==> src/rtl/music_sequencer.sv <==
// ============================================================================
// Module   : music_sequencer
// Fetches note entries from a synchronous song ROM and drives the note-length
// timer and tone generator, with play/stop, rests, end markers and looping.
// Revision : 1.0
// ============================================================================
`default_nettype none

module music_sequencer #(
    parameter int          ADDR_W     = 8,
    parameter int          PITCH_W    = 6,
    parameter int unsigned START_ADDR = 0
) (
    input  logic                 clk,
    input  logic                 rst,
    input  logic                 play,
    input  logic                 stop,
    input  logic                 loop_en,
    input  logic                 note_change,
    output logic [ADDR_W-1:0]    rom_addr,
    input  logic [PITCH_W+3:0]   rom_data,
    output logic [3:0]           length,
    output logic [PITCH_W-1:0]   pitch,
    output logic                 tone_en,
    output logic                 busy,
    output logic                 song_done
);

    localparam logic [ADDR_W-1:0] c_START = ADDR_W'(START_ADDR);

    typedef enum logic [1:0] {
        S_IDLE  = 2'd0,
        S_FETCH = 2'd1,
        S_LOAD  = 2'd2,
        S_PLAY  = 2'd3
    } state_t;

    state_t               r_state;
    logic [ADDR_W-1:0]    r_addr;
    logic [3:0]           r_length;
    logic [PITCH_W-1:0]   r_pitch;
    logic                 r_tone_en;
    logic                 r_busy;
    logic                 r_song_done;
    logic                 r_played_any;

    state_t               w_state_nxt;
    logic [ADDR_W-1:0]    w_addr_nxt;
    logic [3:0]           w_length_nxt;
    logic [PITCH_W-1:0]   w_pitch_nxt;
    logic                 w_tone_en_nxt;
    logic                 w_song_done_nxt;
    logic                 w_played_any_nxt;

    logic [3:0]           w_code;
    logic                 w_is_end;

    assign w_code   = rom_data[PITCH_W+3:PITCH_W];
    assign w_is_end = (w_code[2:0] == 3'd0);

    always_ff @(posedge clk or posedge rst) begin
        if (rst) begin
            r_state      <= S_IDLE;
            r_addr       <= c_START;
            r_length     <= 4'd0;
            r_pitch      <= '0;
            r_tone_en    <= 1'b0;
            r_busy       <= 1'b0;
            r_song_done  <= 1'b0;
            r_played_any <= 1'b0;
        end else begin
            r_state      <= w_state_nxt;
            r_addr       <= w_addr_nxt;
            r_length     <= w_length_nxt;
            r_pitch      <= w_pitch_nxt;
            r_tone_en    <= w_tone_en_nxt;
            r_busy       <= (w_state_nxt != S_IDLE);
            r_song_done  <= w_song_done_nxt;
            r_played_any <= w_played_any_nxt;
        end
    end

    // stop outranks play, and both outrank whatever the current state wants
    always_comb begin
        w_state_nxt      = r_state;
        w_addr_nxt       = r_addr;
        w_length_nxt     = r_length;
        w_pitch_nxt      = r_pitch;
        w_tone_en_nxt    = r_tone_en;
        w_song_done_nxt  = 1'b0;
        w_played_any_nxt = r_played_any;

        if (stop) begin
            w_state_nxt   = S_IDLE;
            w_length_nxt  = 4'd0;
            w_tone_en_nxt = 1'b0;
        end else if (play) begin
            w_state_nxt      = S_FETCH;
            w_addr_nxt       = c_START;
            w_played_any_nxt = 1'b0;
            w_length_nxt     = 4'd0;
        end else begin
            case (r_state)
                S_IDLE: begin
                    w_length_nxt  = 4'd0;
                    w_tone_en_nxt = 1'b0;
                end
                S_FETCH: begin
                    w_state_nxt  = S_LOAD;
                    w_length_nxt = 4'd0;
                end
                S_LOAD: begin
                    if (w_is_end) begin
                        // played_any guards against spinning forever on an empty looped song
                        if (r_played_any && loop_en) begin
                            w_state_nxt      = S_FETCH;
                            w_addr_nxt       = c_START;
                            w_played_any_nxt = 1'b0;
                        end else begin
                            w_state_nxt     = S_IDLE;
                            w_song_done_nxt = 1'b1;
                            w_tone_en_nxt   = 1'b0;
                            w_length_nxt    = 4'd0;
                        end
                    end else begin
                        w_state_nxt      = S_PLAY;
                        w_length_nxt     = {1'b0, w_code[2:0]};
                        w_pitch_nxt      = rom_data[PITCH_W-1:0];
                        w_tone_en_nxt    = ~w_code[3];
                        w_played_any_nxt = 1'b1;
                    end
                end
                S_PLAY: begin
                    if (note_change) begin
                        w_state_nxt  = S_FETCH;
                        w_addr_nxt   = r_addr + ADDR_W'(1);
                        w_length_nxt = 4'd0;
                    end
                end
                default: begin
                    w_state_nxt = S_IDLE;
                end
            endcase
        end
    end

    assign rom_addr  = r_addr;
    assign length    = r_length;
    assign pitch     = r_pitch;
    assign tone_en   = r_tone_en;
    assign busy      = r_busy;
    assign song_done = r_song_done;

endmodule

`default_nettype wire

==> config.mk <==
export PLATFORM = asap7
export DESIGN_NAME = music_sequencer
export DESIGN_NICKNAME = d
export VERILOG_FILES = /design/src/rtl/music_sequencer.sv
export SDC_FILE = /design/constraint.sdc
export NUM_CORES = 1
export LEC_CHECK = 0
export BUFFER_PORTS_ARGS = -buffer_cell BUFx2_ASAP7_75t_R
export CAP_MARGIN = 40
export CORE_AREA = 1 1 8.9 9.1
export CORNER = TC
export DETAILED_ROUTE_END_ITERATION = 8
export DIE_AREA = 0 0 9.9 10.1
export PLACE_DENSITY_LB_ADDON = 0.08
export SYNTH_ARGS = -nofsm -noshare
export SYNTH_HDL_FRONTEND = slang
export SYNTH_SLANG_ARGS = --single-unit
==> constraint.sdc <==
# times in ps, capacitances in fF
create_clock -name clk -period 305 [get_ports clk]
set_input_delay 15.25 -clock clk [delete_from_list [all_inputs] [get_ports clk]]
set_output_delay 15.25 -clock clk [all_outputs]
set_load 3 [all_outputs]
==> impl_metrics.json, run 1 <==
{
  "status": "finished clean",
  "area_growth_pct": 39.1,
  "core-area_um2": 61.3,
  "hpwl_um": 287,
  "worstPathRequired_ps": 352,
  "min_period_ps": 274,
  "tns_ps": 0,
  "cpPeakStageDelay_ps": 94,
  "synth_xor_area_frac": 0.0180,
  "end_kind": "register",
  "yosys_warnings": 1,
  "synth_comb_area_leader": "compound AO/OA/AOI/OAI gates",
  "vias": 1415,
  "cp_slowest_cell": "DFFASRHQNx1",
  "p_clk_frac": 0.225,
  "worstMarginPinSlew_ps": 197,
  "ff2ff_setup_slack_ps": 31,
  "ctsRootBufferMaster": "BUFx2",
  "grt_pass1_wl_um": 623,
  "synthCells": 127,
  "synthAdderAreaFrac": 0,
  "synth_area_leaders": "DFFASRHQNx1 49%, INVx1 6.9%, AO21x1 5.4%, OA21x2 4.6%, AO32x1 2.6%",
  "drc": 0,
  "post-cts-setup-buffers": 0,
  "slew_headroom": 0.384,
  "io_pins": 37,
  "routed_wl_um": 378,
  "grt_pass1_vias": 1411,
  "setup.worst_path.start": "r_state[1]",
  "min_period_over_period": 0.898,
  "antenna_cells": 0,
  "final_cell_mix": "63 x BUFx2, 28 x INVx1, 23 x DFFASRHQNx1, 23 x TIEHIx1, 11 x AO21x1",
  "crit_buf_inv": 1,
  "fmax_ghz": 3.65,
  "slew_viol_final": 0,
  "seq_area_frac_synth": 0.490,
  "initial_utilization": 0.290,
  "hold_buffers": 23,
  "hp-class": "input pin to asynchronous set/reset pin",
  "post_cts_resized": 0,
  "power_frac_seq": 0.422,
  "cts_sinks": 23,
  "io_buffers": 35,
  "clkTransAtPathRegs_ps": 40,
  "peakVddDrop_mv": 1.39,
  "worst_path_dominant_cell_family": "simple AND/OR/NAND/NOR gates",
  "placed_area_um2": 22.7,
  "antenna_left": 0,
  "synth-compound-area-share": 0.245,
  "ys_types": 30,
  "multi_input_area_um2": 7.39,
  "final_common_cell": "BUFx2",
  "overflow": 0,
  "crit_type": "register to register",
  "cts_tree": "done",
  "switching_power_w": 0.0000641,
  "p_int_w": 0.000116,
  "track_usage": 0.0487,
  "final-hold-violation-count": 0,
  "r2r_start": "r_state[1]",
  "syn_avg_cell_area_um2": 0.140,
  "row_count": 29,
  "die_h_um": 10.1,
  "fillers": 345,
  "syn_area_um2": 17.8,
  "wl_per_cell_um": 1.42,
  "clock_skew_ps": 4.37,
  "synth_simple_gate_area_share": 0.152,
  "reg2regPathDepth": 4,
  "nets": 225,
  "p_sw_frac": 0.356,
  "path_depth": 4,
  "layout-drive-gt1-share": 0.438,
  "reg2reg_to": "pitch[4]",
  "vias_per_cell": 5.32,
  "grt_start_max_net_pins": 24,
  "worstPathArrival_ps": 321,
  "maxCapViolCount": 0,
  "worstSetupStartpointType": "register",
  "synth_top_area_cell": "DFFASRHQNx1",
  "cts_buffer_depth": 2,
  "endpoint": "pitch[4]",
  "synth-seq-cells": 23,
  "gp_congestion": 0.550,
  "p_leak_nw": 16.7,
  "rsz0062_at_grt": "no",
  "drtIter0Drc": 23,
  "powerDensity_nw_per_um2": 7270,
  "path_max_fanout": 12,
  "first_pass_iters": 3,
  "p_comb_frac": 0.353,
  "clk_latency_ps": 49,
  "cts_made_buffers": 3,
  "cts_htree_levels": 1,
  "final_area_um2": 24.8,
  "regArea_um2": 8.72,
  "die_area_um2": 100,
  "die-width_um": 9.90,
  "cp_cell_sequence": "INVx1, AND3x1, NAND2x1, OA21x2",
  "synth.top_cell.area_share": 0.490,
  "setup_viol": 0
}
## power groups by stage
stage	sequential (W)	combinational, W	clock [W]
after global routing	0.0000765	0.0000668	0.0000455
after global placement	0.0000784	0.0000582	0
after CTS	0.0000760	0.0000638	0.0000427
after floorplan	0.0000774	0.0000424	0
final	0.0000759	0.0000636	0.0000406
after detailed placement	0.0000784	0.0000588	0
## registers in the layout, indices dropped and copies added, names as in the netlist
| signal | cells |
|---|---|
| r_played_any | 1 |
| tone_en | 1 |
| r_state | 2 |
| rom_addr | 8 |
| length | 3 |
| pitch | 6 |
| song_done | 1 |
| busy | 1 |
## stage by stage
stage          setup WS, ps  hold WS (ps)  cells  utilization  power [W]
5_1_grt                22.5          8.03    266        0.404   0.000189
3_3_place_gp           38.6          36.5    238        0.371   0.000137
2_1_floorplan          63.1          11.0    149            -   0.000120
6_report               31.2          10.2    266        0.404   0.000180
3_5_place_dp           37.7          36.4    238        0.371   0.000137
4_1_cts                31.3         0.484    265        0.403   0.000183
## worst min-delay path by stage
| stage | startpoint | to | slack [ps] | cells past startpoint |
|---|---|---|---|---|
| 4_1_cts | play | r_played_any | 0.5 | 3 |
| 6_report | rst | rom_addr[2] | 10 | 2 |
| 5_1_grt | loop_en | song_done | 8 | 4 |
| 2_1_floorplan | stop | r_state[0] | 11 | 1 |
| 3_5_place_dp | stop | r_state[0] | 36 | 2 |
| 3_3_place_gp | stop | r_state[0] | 37 | 2 |
## worst reg2reg max path, stage delays in order (launching register included)
cell	delay, ps
DFFASRHQNx1	94
INVx1	33
AND3x1	64
NAND2x1	45
OA21x2	37
## final cells by class
cell class / instances / share of cell area
tie: 24 / 0.0424
multi-input combinational: 69 / 0.299
tap: 58 / 0.0683
sequential: 23 / 0.352
inverter: 28 / 0.0495
timing repair buffer: 60 / 0.177
clock buffer: 4 / 0.0118
## cells by family after synthesis
| kind of cell | after synthesis |
|---|---|
| other | 2 |
| buffers and inverters | 33 |
| AND/OR/NAND/NOR | 29 |
| flip-flops | 23 |
| XOR/XNOR | 2 |
| AO/OA/AOI/OAI | 38 |
## cells in the mapped netlist (all sizes together)
cell type	count
AO211	1
AO32	4
DFFASRHQN	23
OR3	4
NOR3	1
AOI211	2
AO21	12
TIELO	1
AND2	4
TIEHI	1
AND3	4
AO31	1
OA21	8
NOR2	4
INV	28
AOI21	3
BUF	5
OR5	1
AND5	1
OA211	4
NAND2	5
OR4	1
OAI21	2
AOI22	1
XNOR2	2
OR2	4
## routing by layer
| metal | wire length, um | vias up | track usage | share of wire |
|---|---|---|---|---|
| M1 | - | 555 | - | - |
| M7 | 0 | - | 0 | 0 |
| M5 | 19 | 0 | 0.0242 | 0.050 |
| M2 | 138 | 766 | 0.0925 | 0.37 |
| M6 | 0 | 0 | 0 | 0 |
| M3 | 192 | 64 | 0.101 | 0.51 |
| M4 | 28 | 30 | 0.0211 | 0.074 |
Note: power is estimated with default switching activity, not from simulation.
==> inputs of run 2 (changes only) <==
==> constraint.sdc (replaced) <==
# times in ps, capacitances in fF
create_clock -name clk -period 305 [get_ports clk]
set_input_delay 61 -clock clk [delete_from_list [all_inputs] [get_ports clk]]
set_output_delay 61 -clock clk [all_outputs]
set_load 3 [all_outputs]
==> run 2 against run 1 <==
  * Flip-flop and latch count unchanged
  * Maximum frequency up 3.7%
  * Critical endpoint is now rom_addr[1]
  * Clock skew down 0.36 ps
  * Sequential share of layout area up 2.3 points
  * Critical path depth up 1
  * Non-clock buffer count down 23
  * Sequential power about the same
  * Final cell count down 8.6%
  * Largest cell class unchanged
  * Via count down 7.3%
  * Highest routed layer unchanged
  * Die area unchanged
  * Register-to-register slack better by 9.8 ps
  * Worst setup slack better by 9.8 ps
==> impl_metrics.json, run 2 (synthesis results as in run 1) <==
{
  "final_core_util": 0.379,
  "overflow": 0,
  "whs_ps": 19.5,
  "track_usage": 0.0460,
  "maxCapViolCount": 0,
  "regArea_um2": 8.72,
  "worstPathRequired_ps": 340,
  "largest_reg_flops": 8,
  "status": "finished clean",
  "wl_per_cell_um": 1.47,
  "layout-drive-gt1-share": 0.368,
  "final_common_cell": "BUFx2",
  "core-area_um2": 61.3,
  "io_buffers": 35,
  "worstMarginPinSlew_ps": 194,
  "rsz0062_at_grt": "no",
  "path_max_fanout": 7,
  "cts_buffer_depth": 2,
  "first_pass_iters": 3,
  "worstPathArrival_ps": 300,
  "die_area_um2": 100,
  "gp_congestion": 0.526,
  "crit_type": "register to register",
  "powerDensity_nw_per_um2": 8030,
  "min_period_ps": 264,
  "hp-class": "input pin to register",
  "placed_area_um2": 22.8,
  "antenna_cells": 0,
  "hold_buffers": 0,
  "end_kind": "register",
  "crit_buf_inv": 0,
  "p_leak_nw": 15.5,
  "cts_tree": "done",
  "final_area_um2": 23.2,
  "nets": 202,
  "setup_viol": 0,
  "clock_skew_ps": 4.01,
  "clkTransAtPathRegs_ps": 41,
  "grt_start_max_net_pins": 24,
  "cts_sinks": 23,
  "die-width_um": 9.90,
  "cp_cell_sequence": "NOR2x1, AND2x2, AOI211x1, XNOR2x2, AND2x2",
  "hpwl_um": 285,
  "final_cell_mix": "38 x BUFx2, 28 x INVx1, 23 x DFFASRHQNx1, 23 x TIEHIx1, 11 x AO21x1",
  "fmax_ghz": 3.79,
  "antenna_left": 0,
  "cp_slowest_cell": "DFFASRHQNx1",
  "slew_viol_final": 0,
  "tns_ps": 0,
  "cts_made_buffers": 3,
  "routed_wl_um": 357,
  "io_pins": 37,
  "clk_latency_ps": 49,
  "drtIter0Drc": 25,
  "multi_input_area_um2": 7.39,
  "fillers": 321,
  "grt_pass1_vias": 1348,
  "ctsRootBufferMaster": "BUFx2",
  "post_cts_resized": 0,
  "vias": 1312,
  "peakVddDrop_mv": 1.68,
  "row_count": 29,
  "cpPeakStageDelay_ps": 94,
  "area_growth_pct": 30.5,
  "initial_utilization": 0.290,
  "final-hold-violation-count": 0,
  "cp_common_cell": "AND2x2",
  "grt_pass1_wl_um": 583,
  "slew_headroom": 0.393,
  "die_h_um": 10.1,
  "cts_htree_levels": 1,
  "worst_path_dominant_cell_family": "flip-flops",
  "post-cts-setup-buffers": 0,
  "worstSetupStartpointType": "register",
  "min_period_over_period": 0.866,
  "drc": 0,
  "vias_per_cell": 5.40
}
==> run 2: cell count changes in the layout (fill, tap and decap cells not counted), sizes merged <==
cell	before	now
BUF	64	41
==> run 2: power breakdown <==
| part | leakage [nW] | switching (W) | total, W | internal, W |
|---|---|---|---|---|
| sequential | 3.51 | 0.00000468 | 0.0000760 | 0.0000713 |
| combinational | 11.5 | 0.0000309 | 0.0000582 | 0.0000273 |
| clock | 0.512 | 0.0000284 | 0.0000524 | 0.0000239 |
==> run 2: final timing paths <==
| path | startpoint | end | slack (ps) | cells after the start |
|---|---|---|---|---|
| max in group asynchronous | rst | busy | 218 | 2 |
| worst min-delay path | stop | r_state[0] | 20 | 2 |
| min in group asynchronous | rst | rom_addr[2] | 54 | 2 |
| worst min register to register | r_played_any | r_played_any | 59 | 1 |
| worst max-delay path | r_state[1] | rom_addr[1] | 41 | 5 |
| worst max register to register | r_state[1] | rom_addr[1] | 41 | 5 |
==> run 2: final cells by class <==
type,instances,area share
clock buffer,4,0.0182
inverter,28,0.0527
multi-input combinational,69,0.318
sequential,23,0.375
tap,58,0.0728
tie,24,0.0452
timing repair buffer,37,0.117
==> run 2: per-layer routing <==
layer	GRT usage	wire length, um	vias up
M3	0.0913	167	61
M6	0	0	0
M1	-	-	509
M2	0.0925	139	716
M7	0	0	-
M4	0.0182	26	26
M5	0.0242	24	0
==> run 2: metrics by stage <==
stage                     instances  power, W  worst slack, ps
after global placement          239  0.000137             27.1
after CTS                       243  0.000189             40.1
after detailed placement        239  0.000137             26.0
final                           243  0.000187             41.0
after floorplan                 149  0.000120             54.9
after global routing            243  0.000194             32.8
==> inputs of run 3 (changes only) <==
--- a/config.mk
+++ b/config.mk
@@ -5,12 +5,12 @@
 export SDC_FILE = /design/constraint.sdc
 export NUM_CORES = 1
 export LEC_CHECK = 0
-export BUFFER_PORTS_ARGS = -buffer_cell BUFx2_ASAP7_75t_R
 export CAP_MARGIN = 40
 export CORE_AREA = 1 1 8.9 9.1
 export CORNER = TC
 export DETAILED_ROUTE_END_ITERATION = 8
 export DIE_AREA = 0 0 9.9 10.1
+export DONT_BUFFER_PORTS = 1
 export PLACE_DENSITY_LB_ADDON = 0.08
 export SYNTH_ARGS = -nofsm -noshare
 export SYNTH_HDL_FRONTEND = slang
==> run 3 against run 2 <==
  * Flip-flop and latch count did not move
  * Largest cell class unchanged
  * Utilization fell by 4.4 points
  * Largest power group unchanged
  * Count of clock-buffer cells in the layout fell by 1
==> impl_metrics.json, run 3 (synthesis results as in run 1) <==
{
  "worstPathArrival_ps": 323,
  "worstSetupStartpointType": "register",
  "die_area_um2": 100,
  "dp_slack_ps": 37.3,
  "worstPathRequired_ps": 354,
  "first_pass_iters": 2,
  "status": "finished clean",
  "maxCapViolCount": 0,
  "worstMarginPinSlew_ps": 195,
  "wl_m2_um": 121,
  "cts_buffer_depth": 2,
  "cts_tree": "done",
  "drc": 0,
  "final_cell_mix": "28 x INVx1, 23 x DFFASRHQNx1, 23 x TIEHIx1",
  "ctsRootBufferMaster": "BUFx2",
  "wl_m3_um": 164,
  "hpwl_um": 280,
  "wl_m4_um": 44,
  "vias_per_cell": 5.83,
  "cts_made_buffers": 3,
  "rsz0062_at_grt": "no",
  "drtIter0Drc": 16,
  "clk_latency_ps": 50,
  "powerDensity_nw_per_um2": 7890,
  "overflow": 0,
  "initial_utilization": 0.290,
  "slew_viol_final": 0,
  "core-area_um2": 61.3,
  "layout-drive-gt1-share": 0.220,
  "fillers": 303,
  "area_growth_pct": 15.4,
  "timing.final.ws_setup_ps": 31.9,
  "crit_type": "register to register",
  "antenna_cells": 0,
  "row_count": 29,
  "routed_wl_um": 355,
  "grt_pass1_wl_um": 561,
  "track_usage": 0.0451,
  "io_buffers": 0,
  "grt_pass1_vias": 1146,
  "slew_headroom": 0.391,
  "min_period_over_period": 0.896,
  "io_pins": 37,
  "final_common_cell": "INVx1",
  "cts_htree_levels": 1,
  "die_h_um": 10.1,
  "nets": 167,
  "wl_per_cell_um": 1.71,
  "cts_sinks": 23,
  "die-width_um": 9.90,
  "min_period_ps": 273,
  "hp-class": "input pin to register",
  "largest_reg_flops": 8,
  "end_kind": "register",
  "clock_skew_ps": 4.55,
  "p_leak_nw": 12.0,
  "path_max_fanout": 12,
  "grt_start_max_net_pins": 24,
  "vias": 1213,
  "fmax_ghz": 3.66,
  "final-hold-violation-count": 0,
  "peakVddDrop_mv": 1.55,
  "antenna_left": 0,
  "tns_ps": 0,
  "gp_congestion": 0.552,
  "setup_viol": 0,
  "clkTransAtPathRegs_ps": 42
}
## run 3: cell count changes in the layout (fill, tap and decap cells not counted)
cell,change
BUFx2,-34
BUFx10,-1
BUFx3,-1
INVx4,+1
## run 3: path summary, 6_finish.rpt
path	startpoint	slack (ps)	end	cells past startpoint
max	r_state[1]	32	pitch[2]	4
min	rom_data[8]	5	length[2]	1
max reg2reg	r_state[1]	32	pitch[2]	4
min reg2reg	r_played_any	58	r_played_any	1
max in group asynchronous	rst	235	tone_en	1
min in group asynchronous	rst	36	pitch[1]	1
## run 3: worst max-delay path, cell delays in order, from the launching register on
cell         delay (ps)
DFFASRHQNx1          96
INVx1                31
AND3x1               62
NAND2x1              45
OA21x2               36
## run 3: what timing repair did
item,4_1_cts,5_1_grt
hold endpoints to repair,1,0
gates resized for setup,0,0
hold buffers,1,0
setup buffers,0,0
## run 3: power by group
group	switching, W	total [W]	internal (W)
sequential	0.00000462	0.0000759	0.0000713
combinational	0.0000272	0.0000451	0.0000179
clock	0.0000292	0.0000411	0.0000119
total	0.0000610	0.000162	0.000101
## run 3: through the flow
step	cells	instance area, um2	hold WS [ps]	util	total power [W]
finish	208	20.5	4.51	0.335	0.000162
floorplan	149	18.8	56.8	-	0.000120
global placement	203	20.2	58.2	0.329	0.000123
global route	208	20.5	0.807	0.335	0.000170
CTS	208	20.5	3.39	0.335	0.000164
detailed placement	203	20.2	58.6	0.329	0.000123
## run 3: area by class of cell
type	count	area, um2	share of cell area
Clock buffer	3	0.219	0.0106
Clock inverter	1	0.0875	0.00426
Inverter	28	1.22	0.0596
Multi-Input combinational cell	69	7.39	0.360
Sequential cell	23	8.72	0.424
Tap cell	58	1.69	0.0823
Tie cell	24	1.05	0.0511
Timing Repair Buffer	2	0.160	0.00781
## run 3: metal layers
layer / part of all wire / global-route usage
M7: 0 / 0
M6: 0 / 0
M5: 0.068 / 0.0203
M4: 0.12 / 0.0264
M3: 0.46 / 0.0884
M2: 0.34 / 0.0870
